### config.mk
export PLATFORM = asap7
export DESIGN_NAME = bin2therm_pipeline_flat
export DESIGN_NICKNAME = d
export VERILOG_FILES = /design/src/rtl/bin2therm_pipeline_if.sv /design/src/rtl/bin2therm_pipeline.sv /design/src/flat_wrapper.sv
export SDC_FILE = /design/constraint.sdc
export NUM_CORES = 1
export LEC_CHECK = 0
export BUFFER_PORTS_ARGS = -buffer_cell BUFx2_ASAP7_75t_R
export CORE_MARGIN = 1.5
export CORE_UTILIZATION = 40
export CORNER = BC
export CTS_CLUSTER_SIZE = 28
export DETAILED_ROUTE_END_ITERATION = 8
export PLACE_DENSITY = 0.63
export SYNTH_ARGS = -nofsm -noshare
export SYNTH_HDL_FRONTEND = slang
export SYNTH_SLANG_ARGS = --single-unit
### constraint.sdc
# times in ps, capacitances in fF
create_clock -name clock -period 246 [get_ports clock]
set_input_delay 24.6 -clock clock [delete_from_list [all_inputs] [get_ports clock]]
set_output_delay 24.6 -clock clock [all_outputs]
set_load 0.5 [all_outputs]
### src/rtl/bin2therm_pipeline_if.sv
// Sample-side signal bundle for the binary-to-thermometer encoder.
// The master drives codes in and receives thermometer words.
// The slave is the encoder itself.
interface bin2therm_pipeline_if #(
    parameter int b = 8
);
    logic              enable;
    logic              valid;
    logic [b-1:0]      bin;
    logic              valid_out;
    logic [(1<<b)-1:0] thermo;

    modport master (
        output enable,
        output valid,
        output bin,
        input  valid_out,
        input  thermo
    );

    modport slave (
        input  enable,
        input  valid,
        input  bin,
        output valid_out,
        output thermo
    );
endinterface

### src/rtl/bin2therm_pipeline.sv
// Pipelined binary-to-thermometer encoder.
// Stage 0 registers the input code. Stages 1..b each resolve one code bit, MSB first.
// When a stage's bit is set, it ORs a block of ones into the partial word.
// The block sits directly above the region already filled by the higher bits.
// Stage b is the output register. It zeroes the word for invalid samples.
module bin2therm_pipeline #(
    parameter int b = 8
) (
    input  logic                 clock,
    input  logic                 reset_n,
    bin2therm_pipeline_if.slave  bus
);
    localparam int N = 1 << b;

    // Per-stage views of the carried code, valid bit and partial word.
    // Index k is the content of stage k. The output stage needs no code.
    logic [b-1:0] code_pipe  [0:b-1];
    logic         valid_pipe [0:b];
    logic [N-1:0] word_pipe  [0:b];

    logic [b-1:0] code_in_reg;
    logic         valid_in_reg;

    // Input register (stage 0): capture the code and qualifier on enabled edges.
    always_ff @(posedge clock or negedge reset_n) begin
        if (!reset_n) begin
            code_in_reg  <= '0;
            valid_in_reg <= 1'b0;
        end else if (bus.enable) begin
            code_in_reg  <= bus.bin;
            valid_in_reg <= bus.valid;
        end
    end

    assign code_pipe[0]  = code_in_reg;
    assign valid_pipe[0] = valid_in_reg;
    assign word_pipe[0]  = '0;

    genvar gi;
    generate
        for (gi = 1; gi <= b; gi++) begin : g_stage
            // Bit index resolved here, and the size of the block of ones it represents.
            localparam int BI = b - gi;
            localparam int W  = 1 << BI;
            // W ones in the low bits. W never exceeds N/2, so the zero pad is never empty.
            localparam logic [N-1:0] BLOCK = {{(N-W){1'b0}}, {W{1'b1}}};
            localparam bit LAST = (gi == b);

            logic [b:0]   base;
            logic [N-1:0] word_next;
            logic [N-1:0] word_reg;
            logic         valid_reg;

            // Base of the fill is the value of the code bits above BI.
            // Those bits are exactly what earlier stages have already filled.
            always_comb begin
                base      = ({1'b0, code_pipe[gi-1]} >> (BI + 1)) << (BI + 1);
                word_next = word_pipe[gi-1];
                if (code_pipe[gi-1][BI]) begin
                    word_next = word_pipe[gi-1] | (BLOCK << base);
                end
                if (LAST && !valid_pipe[gi-1]) begin
                    word_next = '0;
                end
            end

            // Stage register for the partial word and valid bit.
            always_ff @(posedge clock or negedge reset_n) begin
                if (!reset_n) begin
                    word_reg  <= '0;
                    valid_reg <= 1'b0;
                end else if (bus.enable) begin
                    word_reg  <= word_next;
                    valid_reg <= valid_pipe[gi-1];
                end
            end

            assign word_pipe[gi]  = word_reg;
            assign valid_pipe[gi] = valid_reg;

            if (!LAST) begin : g_code
                logic [b-1:0] code_reg;

                // Forward the code to the next stage.
                // Its upper bits locate the fill and its low bits are still unresolved.
                always_ff @(posedge clock or negedge reset_n) begin
                    if (!reset_n) begin
                        code_reg <= '0;
                    end else if (bus.enable) begin
                        code_reg <= code_pipe[gi-1];
                    end
                end

                assign code_pipe[gi] = code_reg;
            end
        end
    endgenerate

    assign bus.valid_out = valid_pipe[b];
    assign bus.thermo    = word_pipe[b];
endmodule

### src/flat_wrapper.sv
// flat-port wrapper written by rule: the top's interface ports become plain ports
module bin2therm_pipeline_flat 
#(
    parameter int b = 8
)
  (clock, reset_n, bus_enable, bus_valid, bus_bin, bus_valid_out, bus_thermo);
  bin2therm_pipeline_if #(.b(b)) bus_i ();
  input  logic clock;
  input  logic reset_n;
  input wire logic [$bits(bus_i.enable)-1:0] bus_enable;
  input wire logic [$bits(bus_i.valid)-1:0] bus_valid;
  input wire logic [$bits(bus_i.bin)-1:0] bus_bin;
  output wire logic [$bits(bus_i.valid_out)-1:0] bus_valid_out;
  output wire logic [$bits(bus_i.thermo)-1:0] bus_thermo;
  assign bus_i.enable = bus_enable;
  assign bus_i.valid = bus_valid;
  assign bus_i.bin = bus_bin;
  assign bus_valid_out = bus_i.valid_out;
  assign bus_thermo = bus_i.thermo;
  bin2therm_pipeline #(.b(b)) u_core (.clock(clock), .reset_n(reset_n), .bus(bus_i));
endmodule
==> reports/results.ini, run 1 <==
[sta]
slew_headroom_pct=20.3
finalHoldViolations=0
fin_tns_setup_ps=0
worst_pin_slew_ps=255
fin_crit_sh_pct=88.2
finalClockSkew_ps=8.53
period_minus_slack_ps=217
fmax_mhz=4610
grt_setup_unrepaired=false
setup_violations=0
slew_violations=0

[synth]
synth_compound_area_share_pct=23.3
synth.distinct_cells=33
synth-simple-area-share_pct=9.81
synth_top_area_cell=DFFASRHQNx1
synth-seq-area-share_pct=58.0
synthCells=2321
ys_ff_latch=568
ys.flop_type=DFFASRHQNx1
synth_fa_ha_area_share_pct=0
synth_comb_area_leader=compound AO/OA/AOI/OAI gates
avgSynthCellArea_um2=0.160
synth_area_leaders=DFFASRHQNx1 58%, OAI22x1 9.9%, OA21x2 6.2%, INVx1 5.3%, NAND2x1 4.8%
synth_xor_area_share_pct=0
syn_area_um2=371
synth_top_area_share_pct=58.0
ys_warn_count=1
async_flop_share_pct=100

[cts]
clock_sinks=568
clk_path_buf_depth=3
cts_buffers=30
root_buffer=BUFx8
cts_tree=done
path_clk_slew_ps=17
cts_setup_buffers=0
cts_max_level=1
worstSkewPairLatency_ps=81

[worst_setup_path]
crit_fanout=35
start_kind=flop
crit_required_ps=311
path_class=reg2reg
cp.arrival_ps=283
worst_setup_path_end_kind=flop
r2r_slack_ps=29

[floorplanning]
core_um2=919
die_x_um=33.5
die_y_um=33.5
die-area_um2=1120
rows=112
pin_count=269
start_util_pct=40.4

[pwr]
intPower_mw=6.51
power_leakage_nw=192
pwr-share-seq_pct=48.6
fin_total_pwr_mw=9.73
swShare_pct=33.1
power_density_nw_per_um2=22300
switching_power_mw=3.22
ir_drop_mv=8.52
pwr-share-clk_pct=26.9
pwr-share-comb_pct=24.5

[global_routing]
gr-total-overflow=0
grt_usage_pct=9.53
grt_pass1_wl_mm=13.7
grt_start_max_net_pins=97
grt_pass1_vias=22400

[final_layout]
syn2layout_area_growth_pct=17.3
num_antenna_cells=0
final_nets=3166
fillerInstances=4510
largest_reg_flops=255
layout-drive-gt1-share_pct=23.7

[route]
drtPass1Iterations=4
drtAntennaViolNets=0
drtIter0Drc=747
wl_mm=9.19
viasPerCell=7.36
routedWlPerCell_um=2.66
drcViolationCount=0
vias=25500

[hold_path]
min_path_type=in2async

[run_status]
outcome=completed

[placed_design]
port_buffers=267
gp_congestion=0.587
dp_hpwl_mm=6.79

[run]
max_cap_viol_count=0

-- per-stage QoR --
step / hold WS, ps / instances / util (%) / area [um^2] / setup WS [ps]
final: 3.10 / 3459 / 47.4 / 436 / 29.0
after global routing: 3.85 / 3459 / 47.4 / 436 / 31.5
after CTS: 0.134 / 3459 / 47.4 / 436 / 43.7
after detailed placement: 31.6 / 3352 / 45.5 / 418 / 46.9
after global placement: 31.5 / 3352 / 45.5 / 418 / 47.5
after floorplan: 7.70 / 2888 / - / 396 / 74.8
-- power groups by stage --
stage	sequential [mW]	clock (mW)	combinational [mW]
2_1_floorplan	4.62	0	1.73
3_3_place_gp	4.79	0	2.34
3_5_place_dp	4.80	0	2.36
4_1_cts	4.73	2.63	2.39
5_1_grt	4.76	2.72	2.51
6_report	4.73	2.61	2.38
-- final timing paths --
path                                                 startpoint                         endpoint  depth (start not counted)
worst max-delay path                u_core.g_stage[7].valid_reg           u_core.bus.thermo[140]                          5
worst min-delay path                                    reset_n  u_core.g_stage[7].word_reg[197]                          5
min in group clock                                   bus_enable            u_core.bus.thermo[95]                          4
worst max register to register      u_core.g_stage[7].valid_reg           u_core.bus.thermo[140]                          5
worst min register to register  u_core.g_stage[4].word_reg[239]  u_core.g_stage[4].word_reg[239]                          1
max in group asynchronous                               reset_n           u_core.bus.thermo[174]                          7
-- cell usage after synthesis (35+ instances only) --
cell / instances
NAND2x1: 202
DFFASRHQNx1: 568
INVx1: 451
AND3x1: 57
BUFx2: 80
OA21x2: 226
OAI22x1: 252
AND2x2: 48
AOI21x1: 40
AND4x1: 45
AO21x1: 157
BUFx3: 35
-- what timing repair did --
action                    CTS  global route
hold buffers               51             0
resized for setup           0             0
hold endpoints to repair  475             0
-- placed cells by master, fill, tap and decap left out, types with 2 or more instances in the layout --
cell,instances
BUFx3,37
NOR2x1,21
AO22x1,5
OR3x1,7
AND4x1,45
INVx5,4
OA211x2,3
AO21x1,157
BUFx12,5
BUFx8,5
BUFx6f,26
OR4x1,9
OAI22x1,252
TIEHIx1,568
INVx3,6
BUFx2,317
NAND2x1,202
AND2x4,3
AND4x2,2
AND2x2,48
INVx4,6
AO32x1,23
OR5x1,5
CKINVDCx6p67,2
AOI21x1,40
AND3x1,57
OA21x2,226
AO21x2,30
DFFASRHQNx1,568
OAI21x1,6
AOI22x1,6
BUFx16f,28
INVx1,450
-- cells by family after synthesis --
logic type | Yosys count
buffers and inverters | 600
other | 2
DFF | 568
and+or+nand+nor | 402
AOI/OAI and AO/OA | 749
-- per-layer routing --
metal	up-vias	GRT usage (%)	wire (um)
M1	8737	-	-
M2	14800	23.4	3410
M3	1718	19.8	4630
M4	246	1.83	903
M5	0	1.55	246
M6	0	0	0
M7	-	0	0
-- critical path, stage by stage, from the launching register on --
cell	delay, ps
DFFASRHQNx1	56
INVx2	20
NAND2x2	25
BUFx6f	27
OAI22x1	23
AO21x1	15
-- layout make-up --
cell class / instances / area, um^2 / area share, %
flip-flops and latches: 568 / 215 / 49.4
multi-input cells: 1151 / 123 / 28.3
repair buffers: 382 / 30.9 / 7.08
tie cells: 569 / 24.9 / 5.71
inverters: 452 / 19.8 / 4.55
clock buffers: 37 / 10.7 / 2.47
well taps: 281 / 8.19 / 1.88
clock inverters: 19 / 2.70 / 0.619
Note: power is estimated with default switching activity, not from simulation.
==> inputs of run 2 (changes only) <==
==> constraint.sdc (replaced) <==
# times in ps, capacitances in fF
create_clock -name clock -period 246 [get_ports clock]
set_input_delay 0 -clock clock [delete_from_list [all_inputs] [get_ports clock]]
set_output_delay 0 -clock clock [all_outputs]
set_load 0.5 [all_outputs]
==> reports/results.ini, run 2 (synthesis gave the netlist of run 1 again) <==
[final_layout]
syn2layout_area_growth_pct=17.3
layout-drive-gt1-share_pct=24.0
instances_no_fill=3469
stdcell_area_um2=436
final_nets=3180
largest_reg_flops=255
final_cell_mix=568 x DFFASRHQNx1, 568 x TIEHIx1, 450 x INVx1
num_antenna_cells=0

[worst_setup_path]
cp.arrival_ps=290
start_kind=flop
timing.critical_path.buf_inv=2
r2r-start=u_core.g_stage[7].valid_reg
path_class=reg2reg
critical-path-max-stage-delay_ps=56
crit_required_ps=308
cp_cell_sequence=INVx2, NAND2x2, BUFx24, OAI22x1, AO21x1
cp_num_cells=5
r2r_slack_ps=18
worst_setup_path_end_kind=flop
worst_path_max_delay_cell=DFFASRHQNx1
cp-startpoint=u_core.g_stage[7].valid_reg
endpoint=u_core.bus.thermo[76]
crit_family=flip-flops
crit_fanout=48
reg2reg_depth=5
r2r_end=u_core.bus.thermo[76]

[sta]
worst_pin_slew_ps=300
finalHoldViolations=0
setup_violations=0
slew_headroom_pct=6.12
grt_setup_unrepaired=false
fin_tns_setup_ps=0
fmax_mhz=4380
finalClockSkew_ps=12.0
slew_violations=0
period_minus_slack_ps=228
whs_ps=11.7
fin_crit_sh_pct=92.8

[route]
viasPerCell=7.41
drcViolationCount=0
m2_length_mm=3.43
routedWlPerCell_um=2.68
vias=25700
wl_m4_um=939
wl_mm=9.30
drtPass1Iterations=4
drtIter0Drc=933
drtAntennaViolNets=0
m3_length_mm=4.64
highest_layer=M5

[cts]
cts_buffers=30
cts_tree=done
cts_max_level=1
path_clk_slew_ps=16
clock_sinks=568
cts_setup_buffers=0
root_buffer=BUFx8
clk_path_buf_depth=3
worstSkewPairLatency_ps=80

[run_status]
outcome=completed

[pwr]
fin_total_pwr_mw=9.69
power_density_nw_per_um2=22200
ir_drop_mv=10.8
power_leakage_nw=192

[placed_design]
dp_hpwl_mm=6.79
dp.cells=3343
placed_cell_area_um2=418
gp_congestion=0.583
port_buffers=267

[floorplanning]
core_um2=919
rows=112
start_util_pct=40.4
die_x_um=33.5
pin_count=269
die_y_um=33.5
die-area_um2=1120

[global_routing]
grt_start_max_net_pins=106
grt_pass1_vias=22300
gr-total-overflow=0
grt_pass1_wl_mm=13.7
grt_usage_pct=9.64

[hold_path]
min_path_type=in2reg

[run]
max_cap_viol_count=0

[run 2: changes by cell type in the layout (fill, tap and decap cells not counted)]
| cell | previous run | this run |
|---|---|---|
| BUFx3 | 37 | 32 |
| CKINVDCx6p67 | 2 | 1 |
| CKINVDCx12 | 1 | 0 |
| BUFx24 | 1 | 2 |
| CKINVDCx5p33 | 1 | 0 |
| INVx4 | 6 | 3 |
| INVx5 | 4 | 2 |
| BUFx2 | 317 | 345 |
| BUFx8 | 5 | 10 |
| BUFx12 | 5 | 3 |
| BUFx6f | 26 | 21 |
| INVx3 | 6 | 2 |
[run 2: worst min-delay path by stage]
stage | start | end | slack, ps | depth (start not counted)
after detailed placement | reset_n | u_core.g_stage[7].word_reg[189] | 8 | 1
after floorplan | reset_n | u_core.bus.thermo[0] | -17 | 0
after CTS | bus_bin[5] | u_core.code_in_reg[5] | 5 | 9
after global placement | reset_n | u_core.g_stage[7].word_reg[189] | 8 | 1
after global routing | bus_bin[1] | u_core.code_in_reg[1] | 9 | 9
final | bus_enable | u_core.bus.thermo[254] | 12 | 6
[run 2: layout make-up]
type	count	area, um^2
fill	4616	484
inverter	452	19.8
tap	281	8.19
timing repair buffer	396	31.8
tie	569	24.9
clock buffer	45	11.5
multi-input combinational	1151	123
clock inverter	7	0.889
sequential	568	215
[run 2: power by group]
part / total (mW) / switching (mW) / internal, mW / leakage, nW
Clock: 2.56 / 1.23 / 1.33 / 11.8
Sequential: 4.73 / 0.722 / 4.01 / 69.6
Combinational: 2.40 / 1.19 / 1.21 / 111
Total: 9.69 / 3.14 / 6.55 / 192
[run 2: per-layer routing]
metal / global-route usage, % / vias up
M3: 19.8 / 1829
M7: 0 / -
M4: 1.74 / 260
M6: 0 / 0
M2: 23.8 / 14900
M1: - / 8761
M5: 1.81 / 0
[run 2: worst register-to-register path, stage by stage, from the launching register on]
cell and delay, ps:
DFFASRHQNx1 56, INVx2 20, NAND2x2 18, BUFx24 31, OAI22x1 75, AO21x1 16
[run 2: stage by stage]
| step | utilization (%) | worst slack [ps] |
|---|---|---|
| 3_3_place_gp | 45.4 | 48.6 |
| 3_5_place_dp | 45.4 | 46.3 |
| 2_1_floorplan | - | 74.8 |
| 4_1_cts | 47.4 | 45.6 |
| 5_1_grt | 47.4 | 34.9 |
| 6_report | 47.4 | 17.8 |
[run 2: repair_timing]
item	4_1_cts	5_1_grt
hold endpoints to repair	819	0
resized for setup	0	0
hold buffers	74	0
==> inputs of run 3 (changes only) <==
- CORE_UTILIZATION: 40 -> 45
- PLACE_DENSITY: 0.63 -> 0.69
- RECOVER_POWER: unset -> 100
==> reports/results.ini, run 3 (synthesis gave the netlist of run 1 again) <==
[run_status]
outcome=completed

[route]
viasPerCell=7.41
drcViolationCount=0
drtPass1Iterations=6
wl_mm=9.09
drtIter0Drc=751
vias=25600
drtAntennaViolNets=0
routedWlPerCell_um=2.63

[sta]
slew_violations=0
setup_violations=0
fin_tns_setup_ps=0
finalClockSkew_ps=9.25
grt_setup_unrepaired=false
fmax_mhz=4380
period_minus_slack_ps=228
fin_crit_sh_pct=92.8
slew_headroom_pct=3.67
finalHoldViolations=0
worst_pin_slew_ps=308

[cts]
root_buffer=BUFx8
cts_setup_buffers=0
clk_path_buf_depth=3
clock_sinks=568
cts_max_level=1
cts_tree=done
path_clk_slew_ps=14
worstSkewPairLatency_ps=79
cts_buffers=29

[final_layout]
num_antenna_cells=0
syn2layout_area_growth_pct=16.4
final_nets=3178
layout-drive-gt1-share_pct=23.9
postLayoutCoreUtil_pct=53.2
fillerInstances=4094
final_cell_mix=568 x DFFASRHQNx1, 568 x TIEHIx1, 451 x INVx1
regArea_um2=215
largest_reg_flops=255
multi_input_area_um2=123

[hold_path]
min_path_type=in2async

[worst_setup_path]
worst_path_max_delay_cell=BUFx2
cp-startpoint=bus_enable
r2r-start=u_core.g_stage[7].valid_reg
path_class=in2reg
timing.critical_path.buf_inv=7
cp_num_cells=9
crit_fanout=28
cp_cell_sequence=BUFx2, BUFx2, BUFx2, BUFx2, BUFx2, BUFx6f, BUFx2, NAND2x1, AO32x1
critical-path-max-stage-delay_ps=61
worst_setup_path_end_kind=flop
endpoint=u_core.g_stage[6].word_reg[3]
reg2reg_depth=5
r2r_slack_ps=20
crit_required_ps=304
r2r_end=u_core.bus.thermo[30]
crit_family=buffers and inverters
crit_path_frequent_cell=BUFx2
cp.arrival_ps=286
start_kind=input port

[placed_design]
port_buffers=267
gp_congestion=0.594
dp_hpwl_mm=6.64

[floorplanning]
die-area_um2=1010
pin_count=269
die_y_um=31.7
start_util_pct=45.7
core_um2=813
rows=105
die_x_um=31.7

[pwr]
power_leakage_nw=189
ir_drop_mv=8.50
power_density_nw_per_um2=22200

[global_routing]
grt_pass1_vias=22400
grt_start_max_net_pins=80
gr-total-overflow=0
grt_pass1_wl_mm=13.5
grt_usage_pct=10.5

[run]
max_cap_viol_count=0

==> run 3: cell types whose count changed in the layout (fill, tap and decap cells not counted), moves of 2 or more <==
cell     previous run  this run
INVx3               2         8
BUFx3              32        20
BUFx2             345       370
BUFx6f             21        10
BUFx8              10         7
INVx5               2         0
BUFx16f            28        26
BUFx24              2         0
==> run 3: worst min-delay path: stages <==
cell	delay, ps
BUFx2	10
BUFx2	11
BUFx2	11
BUFx4	17
BUFx2	66
==> run 3: worst min-delay path by stage <==
stage / endpoint / cells past startpoint
2_1_floorplan: u_core.bus.thermo[0] / 0
3_3_place_gp: u_core.bus.thermo[73] / 1
3_5_place_dp: u_core.bus.thermo[69] / 1
4_1_cts: u_core.code_in_reg[4] / 9
5_1_grt: u_core.code_in_reg[7] / 9
6_report: u_core.bus.thermo[85] / 5
==> run 3: per-stage QoR <==
stage          setup slack [ps]  hold WS (ps)  std cells  cell area (um^2)  power (mW)
4_1_cts                    36.8          6.66       3451               433        9.58
2_1_floorplan              74.8         -16.9       2888               396        6.35
6_report                   17.8          11.3       3451               432        9.58
3_5_place_dp               40.0          10.5       3326               416        7.14
3_3_place_gp               41.3          10.3       3326               416        7.10
5_1_grt                    13.5          11.1       3451               432        9.82
==> run 3: repair_timing <==
action	4_1_cts	5_1_grt
gates resized for setup	0	0
hold endpoints to repair	773	0
hold buffers	72	0
==> run 3: routing by layer <==
metal  GRT usage, %  wire length (um)
M6                0                 1
M5             1.47               215
M3             22.1              4620
M4             2.07              1100
M2             25.7              3150
M7                0                 0
==> run 3: where the power goes <==
group	leakage, nW	internal (mW)	switching, mW
combinational	108	1.18	1.17
sequential	69.6	4.01	0.734
clock	11.3	1.27	1.21
==> run 3: layout make-up <==
type                    count  area share [%]
inverters                 452            4.58
tie cells                 569            5.76
clock inverters            10           0.179
well taps                 263            1.77
multi-input cells        1151            28.5
clock buffers              43            2.53
repair buffers            395            6.90
flip-flops and latches    568            49.8
